## src/rtl/altair_mux_pkg.sv

```systemverilog
// Shared definitions for the altair one-hot mux/demux family.
// Default widths, lane slot states and the one-hot select check.
package altair_mux_pkg;

    localparam int unsigned DEF_DATA_W    = 32;
    localparam int unsigned DEF_LANES     = 4;
    localparam int unsigned DEF_ERR_CNT_W = 8;

    typedef enum logic {
        SLOT_EMPTY = 1'b0,
        SLOT_FULL  = 1'b1
    } slot_state_e;

    // Exactly one bit set; zero or multiple bits is a select error.
    function automatic logic is_onehot4(input logic [3:0] sel);
        return (sel != 4'd0) && ((sel & (sel - 4'd1)) == 4'd0);
    endfunction

endpackage

```

## src/rtl/special_demux_1_4_if.sv

```systemverilog
// Source handshake plus per-lane destination handshakes of the 1:4 demux.
// The master drives the source word and the consumers' ready lines.
interface special_demux_1_4_if
    import altair_mux_pkg::*;
#(
    parameter int unsigned DATA_W    = DEF_DATA_W,
    parameter int unsigned LANES     = DEF_LANES,
    parameter int unsigned ERR_CNT_W = DEF_ERR_CNT_W
);

    logic                 i_valid;
    logic                 o_ready;
    logic [LANES-1:0]     i_selection;
    logic [DATA_W-1:0]    i_data;
    logic [LANES-1:0]     o_valid;
    logic [LANES-1:0]     i_ready;
    logic [DATA_W-1:0]    o_outputs [LANES-1:0];
    logic                 o_en;
    logic                 o_error_selection;
    logic [ERR_CNT_W-1:0] o_err_count;

    modport master (
        output i_valid, i_selection, i_data, i_ready,
        input  o_ready, o_valid, o_outputs, o_en, o_error_selection, o_err_count
    );

    modport slave (
        input  i_valid, i_selection, i_data, i_ready,
        output o_ready, o_valid, o_outputs, o_en, o_error_selection, o_err_count
    );

endinterface

```

## src/rtl/demux_lane_slot.sv

```systemverilog
// Single-entry register slot for one destination lane.
// A load on the same edge as a drain replaces the word without a bubble.
module demux_lane_slot
    import altair_mux_pkg::*;
#(
    parameter int unsigned DATA_W = DEF_DATA_W
) (
    input  logic              clk_i,
    input  logic              rst_i,
    input  logic              load_i,
    input  logic [DATA_W-1:0] data_i,
    input  logic              ready_i,
    output logic              valid_o,
    output logic [DATA_W-1:0] data_o
);

    slot_state_e       state_q;
    logic [DATA_W-1:0] data_q;

    always_ff @(posedge clk_i or posedge rst_i) begin
        if (rst_i) begin
            state_q <= SLOT_EMPTY;
            data_q  <= '0;
        end else begin
            if (load_i) begin
                data_q <= data_i;
            end
            unique case (state_q)
                SLOT_EMPTY: if (load_i) state_q <= SLOT_FULL;
                SLOT_FULL:  if (ready_i && !load_i) state_q <= SLOT_EMPTY;
                default:    state_q <= SLOT_EMPTY;
            endcase
        end
    end

    // Data is left in place after a drain.
    assign valid_o = (state_q == SLOT_FULL);
    assign data_o  = data_q;

endmodule

```

## src/rtl/special_demux_1_4.sv

```systemverilog
// One-hot selected 1:4 dispatcher: decodes the select, steers accepted words
// into per-lane slots and drops words with a bad select, counting them.
module special_demux_1_4
    import altair_mux_pkg::*;
#(
    parameter int unsigned DATA_W    = DEF_DATA_W,
    parameter int unsigned LANES     = DEF_LANES,
    parameter int unsigned ERR_CNT_W = DEF_ERR_CNT_W
) (
    input logic               i_clk,
    input logic               i_rst,
    special_demux_1_4_if.slave bus
);

    logic                 sel_onehot;
    logic                 ready_c;
    logic                 accept;
    logic [LANES-1:0]     lane_load;
    logic [LANES-1:0]     lane_valid;
    logic [DATA_W-1:0]    lane_data [LANES-1:0];
    logic                 err_d;
    logic                 err_q;
    logic [ERR_CNT_W-1:0] err_cnt_d;
    logic [ERR_CNT_W-1:0] err_cnt_q;

    assign sel_onehot = is_onehot4(bus.i_selection);

    // Bad selects are always taken so they can be dropped; good ones wait on their lane.
    always_comb begin
        ready_c = 1'b1;
        if (sel_onehot) begin
            ready_c = |(bus.i_selection & (~lane_valid | bus.i_ready));
        end
    end

    assign bus.o_ready = ready_c & ~i_rst;
    assign accept      = bus.i_valid & bus.o_ready;
    assign lane_load   = (accept && sel_onehot) ? bus.i_selection : '0;

    for (genvar g = 0; g < LANES; g++) begin : g_lane
        demux_lane_slot #(
            .DATA_W (DATA_W)
        ) u_slot (
            .clk_i   (i_clk),
            .rst_i   (i_rst),
            .load_i  (lane_load[g]),
            .data_i  (bus.i_data),
            .ready_i (bus.i_ready[g]),
            .valid_o (lane_valid[g]),
            .data_o  (lane_data[g])
        );
    end

    always_comb begin
        err_d     = accept & ~sel_onehot;
        err_cnt_d = err_cnt_q;
        if (err_d && (err_cnt_q != '1)) begin
            err_cnt_d = err_cnt_q + ERR_CNT_W'(1);
        end
    end

    always_ff @(posedge i_clk or posedge i_rst) begin
        if (i_rst) begin
            err_q     <= 1'b0;
            err_cnt_q <= '0;
        end else begin
            err_q     <= err_d;
            err_cnt_q <= err_cnt_d;
        end
    end

    assign bus.o_valid           = lane_valid;
    assign bus.o_outputs         = lane_data;
    assign bus.o_en              = |lane_valid;
    assign bus.o_error_selection = err_q;
    assign bus.o_err_count       = err_cnt_q;

endmodule
```

## src/flat_wrapper.sv

```systemverilog
// flat-port wrapper written by rule: the top's interface ports become plain ports
module special_demux_1_4_flat import altair_mux_pkg::*;
#(
    parameter int unsigned DATA_W    = DEF_DATA_W,
    parameter int unsigned LANES     = DEF_LANES,
    parameter int unsigned ERR_CNT_W = DEF_ERR_CNT_W
)
  (i_clk, i_rst, bus_i_valid, bus_i_selection, bus_i_data, bus_i_ready, bus_o_ready, bus_o_valid, bus_o_outputs, bus_o_en, bus_o_error_selection, bus_o_err_count);
  special_demux_1_4_if #(.DATA_W(DATA_W), .LANES(LANES), .ERR_CNT_W(ERR_CNT_W)) bus_i ();
  input logic i_clk;
  input logic i_rst;
  input wire logic [$bits(bus_i.i_valid)-1:0] bus_i_valid;
  input wire logic [$bits(bus_i.i_selection)-1:0] bus_i_selection;
  input wire logic [$bits(bus_i.i_data)-1:0] bus_i_data;
  input wire logic [$bits(bus_i.i_ready)-1:0] bus_i_ready;
  output wire logic [$bits(bus_i.o_ready)-1:0] bus_o_ready;
  output wire logic [$bits(bus_i.o_valid)-1:0] bus_o_valid;
  output wire logic [$bits(bus_i.o_outputs)-1:0] bus_o_outputs;
  output wire logic [$bits(bus_i.o_en)-1:0] bus_o_en;
  output wire logic [$bits(bus_i.o_error_selection)-1:0] bus_o_error_selection;
  output wire logic [$bits(bus_i.o_err_count)-1:0] bus_o_err_count;
  assign bus_i.i_valid = bus_i_valid;
  assign bus_i.i_selection = bus_i_selection;
  assign bus_i.i_data = bus_i_data;
  assign bus_i.i_ready = bus_i_ready;
  assign bus_o_ready = bus_i.o_ready;
  assign bus_o_valid = bus_i.o_valid;
  assign bus_o_outputs = {>>{bus_i.o_outputs}};
  assign bus_o_en = bus_i.o_en;
  assign bus_o_error_selection = bus_i.o_error_selection;
  assign bus_o_err_count = bus_i.o_err_count;
  special_demux_1_4 #(.DATA_W(DATA_W), .LANES(LANES), .ERR_CNT_W(ERR_CNT_W)) u_core (.i_clk(i_clk), .i_rst(i_rst), .bus(bus_i));
endmodule
```

## config.mk

```make
export PLATFORM = asap7
export DESIGN_NAME = special_demux_1_4_flat
export DESIGN_NICKNAME = d
export VERILOG_FILES = /design/src/rtl/altair_mux_pkg.sv /design/src/rtl/special_demux_1_4_if.sv /design/src/rtl/demux_lane_slot.sv /design/src/rtl/special_demux_1_4.sv /design/src/flat_wrapper.sv
export SDC_FILE = /design/constraint.sdc
export NUM_CORES = 1
export LEC_CHECK = 0
export BUFFER_PORTS_ARGS = -buffer_cell BUFx2_ASAP7_75t_R
export CORE_MARGIN = 1.5
export CORE_UTILIZATION = 24
export CORNER = TC
export CTS_CLUSTER_SIZE = 14
export DETAILED_ROUTE_END_ITERATION = 7
export MAX_ROUTING_LAYER = M5
export PLACE_DENSITY = 0.5
export SLEW_MARGIN = 20
export SYNTH_ARGS = -nofsm -noshare
export SYNTH_HDL_FRONTEND = slang
export SYNTH_HIERARCHICAL = 1
export SYNTH_MINIMUM_KEEP_SIZE = 0
export SYNTH_SLANG_ARGS = --single-unit
```

## constraint.sdc

```tcl
# times in ps, capacitances in fF
create_clock -name i_clk -period 640 [get_ports i_clk]
set_input_delay 64 -clock i_clk [delete_from_list [all_inputs] [get_ports i_clk]]
set_output_delay 64 -clock i_clk [all_outputs]
set_load 10 [all_outputs]
```

==> summary.md, run 1 <==
| Metric | Value |
|---|---|
| Die Span X | 23.4 um |
| Final WS setup | 229 ps |
| Max frequency | 2440 MHz |
| Grt ovf | 0 |
| DIE HEIGHT | 23.4 um |
| Post-Place Setup Slack | 212 ps |
| Drt via density | 5.37 |
| Register area share after synthesis | 53.7% |
| Syn_area_per_cell | 0.130 um^2 |
| CP max stage delay | 66 ps |
| Top cell type's share of synthesized area | 53.7% |
| R2R cell count | 9 |
| PD cells | 10100 mW/mm^2 |
| Crit path kind | reg2reg |
| Area Overhead vs Synth | 26.1% |
| Max Buffers Root-to-Sink | 2 |
| Post-layout util | 31.0% |
| Period minus WS final | 411 ps |
| Core Box Area | 406 um^2 |
| Final Net Count | 1130 |
| Max cap viols | 0 |
| # clock sinks | 141 |
| Drt initial violations | 102 |
| Critical Path Source | u_core/g_lane[0].u_slot/valid_o |
| CTS H-tree lvls | 4 |
| Critical Path Stages | 9 |
| Synth warnings | 37 |
| Pin count of the biggest net entering global routing | 43 |
| Unrepaired setup endpoints after global routing | false |
| Crit start category | flip-flop |
| Leakage power | 83.8 nW |
| Period utilisation layout | 64.1% |
| Kind of cell adding the most delay to the critical path | simple AND/OR/NAND/NOR gates |
| Number of synthesized register bits | 141 |
| CP max stage cell | AND2x2 |
| Total CTS buffers | 17 |
| Final Setup Violations | 0 |
| Setup bufs post-CTS | 0 |
| DP HPWL | 1.84 mm |
| R2r setup slk | 229 ps |
| DRT antenna net count | 0 |
| Hold Fails Final Rpt | 0 |
| Port Buffers | 185 |
| Hold Slack | 11.9 ps |
| Share of layout cells above drive strength 1 | 34.3% |
| DRC viols | 0 |
| Starting density of the core | 24.5% |
| Avg WL per Cell | 1.97 um |
| Worst hold path class | in2reg |
| First-pass GRT wire length | 3.61 mm |
| DRT Wirelength | 2.46 mm |
| CTS tree | built |
| Worst Tran Pin Value | 175 ps |
| Post-CTS Resized | 0 |
| Clock Skew | 5.08 ps |
| WP data required | 706 ps |
| Vias in the first global route | 6169 |
| Critical path buffers and inverters | 3 |
| Global-route usage over all layers | 7.23% |
| Largest cells by area after synthesis | DFFASRHQNx1, OA21x2, INVx1, NAND2x1, BUFx12f |
| Leading area contributor after synthesis | DFFASRHQNx1 |
| Mapped Cells | 764 |
| Status | finished, final reports clean |
| Critical Path AT | 476 ps |
| Worst-skew pair later-pin latency | 86 ps |
| Vias post-DR | 6701 |
| R2r endpoint | u_core/g_lane[1].u_slot/data_o[22] |
| Maximum fanout along the worst path | 34 |
| Final GP Congestion | 0.563 |
| Crit path cell chain | INVx1, INVx1, OA21x2, OR4x1, AND3x1, AND2x2, BUFx6f, NAND2x1, OA21x2 |
| Worst-path clk slew | 18 ps |
| Crit path to | u_core/g_lane[1].u_slot/data_o[22] |
| Peak VDD IR | 3.24 mV |
| Synth cell types | 28 |
| Max Slew Vio Count | 0 |
| Core Rows | 74 |
| CTS Root Cell | BUFx4 |
| Antenna Cells | 0 |
| Pre-antenna DRT Iters | 4 |
| Worst slew margin relative to its limit | 45.3% |
| Mapped Area | 99.6 um^2 |
| Total negative slack | 0 ps |
| Critical R2R Launch | u_core/g_lane[0].u_slot/valid_o |
| IO Pins | 186 |
| Die area | 546 um^2 |
| Setup crit end kind | flip-flop |
-- worst reg2reg max path, stage by stage, from the launching register on --
cell,delay [ps]
DFFASRHQNx1,58
INVx1,23
INVx1,12
OA21x2,24
OR4x1,42
AND3x1,27
AND2x2,67
BUFx6f,72
NAND2x1,41
OA21x2,25
-- metrics by stage --
| step | power (mW) | area [um^2] | cells |
|---|---|---|---|
| after detailed placement | 1.03 | 120 | 1211 |
| after CTS | 1.28 | 126 | 1247 |
| after global placement | 1.02 | 120 | 1211 |
| final | 1.27 | 126 | 1247 |
| after floorplan | 0.889 | 106 | 900 |
| after global routing | 1.31 | 126 | 1247 |
-- logic make-up after synthesis --
group / Yosys count / synth area share (%)
simple gates: 156 / 14.0
xor+xnor: 5 / 0.864
buf+inv: 316 / 16.8
other cells: 5 / 0.220
flops: 141 / 53.7
compound gates: 141 / 14.4
-- routing by layer --
layer  GRT usage [%]  vias to the layer above  wire length (um)
M7                 -                        -                 0
M6                 -                        0                 0
M5              2.14                        0               117
M4              2.65                      109               203
M3              10.2                      301              1080
M2              12.4                     3640              1060
M1                 -                     2651                 -
-- sequential cells by signal (all words and copies together) (netlist names) --
register                      count
u_core/bus.o_err_count            8
u_core/bus.o_error_selection      1
u_core/g_lane.u_slot/data_o     128
u_core/g_lane.u_slot/valid_o      4
-- area by class of cell --
cell class	count	area (um^2)
clock buffer	28	4.94
clock inverter	3	0.262
fill	2045	280
inverter	287	12.6
multi-input combinational	302	29.2
sequential	141	53.5
tap	148	4.32
tie	141	6.17
timing repair buffer	197	14.7
-- where the power goes --
group / switching [mW] / leakage [nW] / internal (mW) / total (mW)
logic: 0.450 / 50.8 / 0.169 / 0.619
registers: 0.0291 / 25.7 / 0.364 / 0.393
clock network: 0.101 / 7.42 / 0.156 / 0.258
total: 0.581 / 83.8 / 0.689 / 1.27
-- what timing repair did --
| item | CTS | global route |
|---|---|---|
| hold buffers | 5 | 0 |
| endpoints found under the hold margin | 13 | 0 |
| endpoints found under the setup margin | 0 | 0 |
-- layout by cell type, fill, tap and decap left out, drive strengths merged --
cell type  instances
BUF              225
AOI21              2
AND2               5
OAI21              1
NAND2            130
OR2                1
AND3               6
XNOR2              5
INV              290
NOR2               1
TIEHI            141
OR4                5
AND4               2
OR3                4
AO21               4
DFFASRHQN        141
NAND3              1
OA21             134
OR5                1
-- worst min-delay path by stage --
| stage | from | endpoint | slack (ps) | depth (start not counted) |
|---|---|---|---|---|
| global placement | u_core/bus.o_err_count[7] | u_core/bus.o_err_count[7] | 61 | 1 |
| finish | bus_i_data[4] | u_core/g_lane[3].u_slot/data_o[4] | 12 | 4 |
| detailed placement | u_core/bus.o_err_count[7] | u_core/bus.o_err_count[7] | 60 | 1 |
| global route | bus_i_data[23] | u_core/g_lane[0].u_slot/data_o[23] | 5 | 4 |
| CTS | bus_i_data[4] | u_core/g_lane[2].u_slot/data_o[4] | 7 | 4 |
| floorplan | i_rst | u_core/bus.o_err_count[0] | 53 | 1 |
-- synth_stat cells (all sizes together) --
cell	instances
OR4	5
AND2	5
AND3	6
BUF	29
NAND3	1
OAI21	1
NOR2	1
OR5	1
OR3	4
OA21	134
INV	287
AO21	4
OR2	1
AOI21	2
TIEHI	5
AND4	2
DFFASRHQN	141
XNOR2	5
NAND2	130
Power figures use the tool's default switching activity.
==> run 2: changes to the inputs <==
clock period = 410 ps   (was 640 ps; I/O delays follow)
==> run 2 against run 1 <==
  * Global-route usage up 0.25 points
  * Combinational power up 57%
  * Clock skew up 0.38 ps
  * Sequential cell count unchanged
  * Sequential power up 56%
  * Largest cell class unchanged
  * Cell count up 3.6%
==> summary.md, run 2 (synthesized netlist as in run 1, its figures left out) <==
| Metric | Value |
|---|---|
| CP max stage cell | DFFASRHQNx1 |
| Max Buffers Root-to-Sink | 2 (unchanged) |
| Max frequency | 2860 MHz (+17%) |
| Int Power | 1.06 mW (+53%) |
| # clock sinks | 141 (unchanged) |
| Pre-antenna DRT Iters | 4 (unchanged) |
| Antenna Cells | 0 (unchanged) |
| Critical Path AT | 416 ps (-60 ps) |
| Fillers | 2091 (+2.2%) |
| Final Net Count | 1174 (+3.9%) |
| Max cap viols | 0 (unchanged) |
| Total negative slack | 0 ps (unchanged) |
| Final Setup Violations | 0 (unchanged) |
| Logic pwr share | 49.2% (+0.5 points) |
| Maximum fanout along the worst path | 65 (+91%) |
| Grt ovf | 0 (unchanged) |
| DRC viols | 0 (unchanged) |
| Hold path depth | 5 (+1) |
| Drt via density | 5.45 (+1.3%) |
| Period minus WS final | 350 ps (-60.3 ps) |
| WP data required | 476 ps (-230 ps) |
| Max reg flops | 128 (unchanged) |
| Unrepaired setup endpoints after global routing | false |
| Post-Place Setup Slack | 62.6 ps (-150 ps) |
| Routed wire length on M3 | 1.12 mm (+3.1%) |
| Setup crit end kind | flip-flop |
| Port Buffers | 185 (unchanged) |
| Clock Skew | 5.46 ps (+0.378 ps) |
| Critical path buffers and inverters | 3 (unchanged) |
| Worst-skew pair later-pin latency | 87 ps (about the same) |
| Drt initial violations | 101 (-0.98%) |
| Cts hold-fix bufs | 42 (+37) |
| Peak VDD IR | 3.70 mV (+14%) |
| DRT Wirelength | 2.54 mm (+3.3%) |
| Crit path cell chain | INVx1, INVx1, OA21x2, OR4x1, AND3x1, AND2x2, BUFx10, NAND2x1, OA21x2 |
| Clk pwr share | 19.7% (-0.6 points) |
| Die area | 546 um^2 (unchanged) |
| Vias post-DR | 7036 (+5.0%) |
| Kind of cell adding the most delay to the critical path | simple AND/OR/NAND/NOR gates |
| DP Area | 121 um^2 (+0.58%) |
| Register area | 53.5 um^2 (unchanged) |
| M2 WL | 1.12 mm (+5.9%) |
| Period utilisation layout | 85.4% (+21 points) |
| DRT antenna net count | 0 (unchanged) |
| Vias in the first global route | 6600 (+7.0%) |
| Status | finished, final reports clean |
| Post-CTS Resized | 0 (unchanged) |
| Most common cell after layout, fill and taps aside | INVx1 |
| Starting density of the core | 24.5% (unchanged) |
| Global-route usage over all layers | 7.48% (+0.25 points) |
| Switching Share | 46.5% (+0.78 points) |
| Worst slew margin relative to its limit | 30.6% (-15 points) |
| CP max stage delay | 58 ps (-9 ps) |
| Core Rows | 74 (unchanged) |
| Most frequent cells in the layout | INVx1, BUFx2, DFFASRHQNx1, TIEHIx1, OA21x2 |
| DR WL M4 | 199 um (-2.0%) |
| Setup bufs post-CTS | 0 (unchanged) |
| Crit start category | flip-flop |
| Area Overhead vs Synth | 29.4% |
| PD cells | 15300 mW/mm^2 (+52%) |
| Total CTS buffers | 17 (unchanged) |
| Sw power | 0.919 mW (+58%) |
| Worst-path clk slew | 16 ps (-2 ps) |
| Sequential share of power | 31.0% (about the same) |
| Area of the multi-input gates | 29.2 um^2 (unchanged) |
| Die Span X | 23.4 um (unchanged) |
| Pin count of the biggest net entering global routing | 66 (+53%) |
| CTS Root Cell | BUFx4 |
| Hold Slack | 7.81 ps (-4.09 ps) |
| Post-route cell area | 129 um^2 (+2.6%) |
| Avg WL per Cell | 1.97 um (-0.30%) |
| R2R cell count | 9 (unchanged) |
| CTS tree | built |
| Critical Path Stages | 9 (unchanged) |
| DP HPWL | 1.86 mm (+1.2%) |
| Final GP Congestion | 0.574 (+2.1%) |
| Worst Tran Pin Value | 222 ps (+47.0 ps) |
| DIE HEIGHT | 23.4 um (unchanged) |
| R2r setup slk | 60 ps (-170 ps) |
| Hold Fails Final Rpt | 0 (unchanged) |
| Max Slew Vio Count | 0 (unchanged) |
| First-pass GRT wire length | 3.78 mm (+4.6%) |
| Share of layout cells above drive strength 1 | 36.9% (+2.6 points) |
| Core Box Area | 406 um^2 (unchanged) |
| Worst hold path class | in2reg |
| Final WS setup | 59.7 ps (-170 ps) |
| CTS H-tree lvls | 4 (unchanged) |
| IO Pins | 186 (unchanged) |
| Leakage power | 87.8 nW (+4.7%) |
| Crit path kind | reg2reg |
run 2: cell types whose count changed in the layout (fill, tap and decap cells not counted), moves of 2 or more:
| cell | previous run | this run |
|---|---|---|
| BUFx2 | 194 | 231 |
| INVx3 | 1 | 3 |
| BUFx3 | 3 | 7 |
| BUFx8 | 5 | 3 |
| INVx4 | 1 | 4 |
run 2: metrics by stage:
step	util, %	power [mW]	instances
2_1_floorplan	-	1.39	900
3_3_place_gp	29.8	1.60	1217
3_5_place_dp	29.8	1.60	1217
4_1_cts	31.7	2.00	1291
5_1_grt	31.8	2.04	1292
6_report	31.8	1.98	1292
run 2: area by class of cell:
class                           instances  area share [%]
Tap cell                              148            3.35
Clock inverter                          8           0.532
Inverter                              287            9.78
Sequential cell                       141            41.5
Multi-Input combinational cell        302            22.6
Clock buffer                           24            3.35
Timing Repair Buffer                  241            14.1
Tie cell                              141            4.79
run 2: power groups by stage:
stage	combinational (mW)	sequential (mW)	clock (mW)
2_1_floorplan	0.771	0.617	0
3_3_place_gp	0.976	0.622	0
3_5_place_dp	0.978	0.622	0
4_1_cts	0.986	0.614	0.398
5_1_grt	1.01	0.620	0.411
6_report	0.973	0.613	0.390
run 2: layer usage:
layer  global-route usage [%]  share of wire [%]  up-vias
M7                          -                  0        -
M6                          -                  0        0
M2                       13.4                 44     3877
M3                       10.4                 44      311
M1                          -                  -     2737
M4                       2.55                7.8      111
M5                       2.09                4.2        0
run 2: tightest hold or removal path, stage by stage:
cell	delay, ps
BUFx2	15
BUFx2	21
INVx1	9
NAND2x1	7
OA21x2	15
run 2: worst paths after layout:
kind | from | to
max reg2reg | u_core/g_lane[2].u_slot/valid_o | u_core/g_lane[3].u_slot/data_o[7]
min | bus_i_data[23] | u_core/g_lane[1].u_slot/data_o[23]
min in group asynchronous | i_rst | u_core/bus.o_error_selection
max in group asynchronous | i_rst | u_core/g_lane[0].u_slot/data_o[30]
max | u_core/g_lane[2].u_slot/valid_o | u_core/g_lane[3].u_slot/data_o[7]
min reg2reg | u_core/bus.o_err_count[7] | u_core/bus.o_err_count[7]
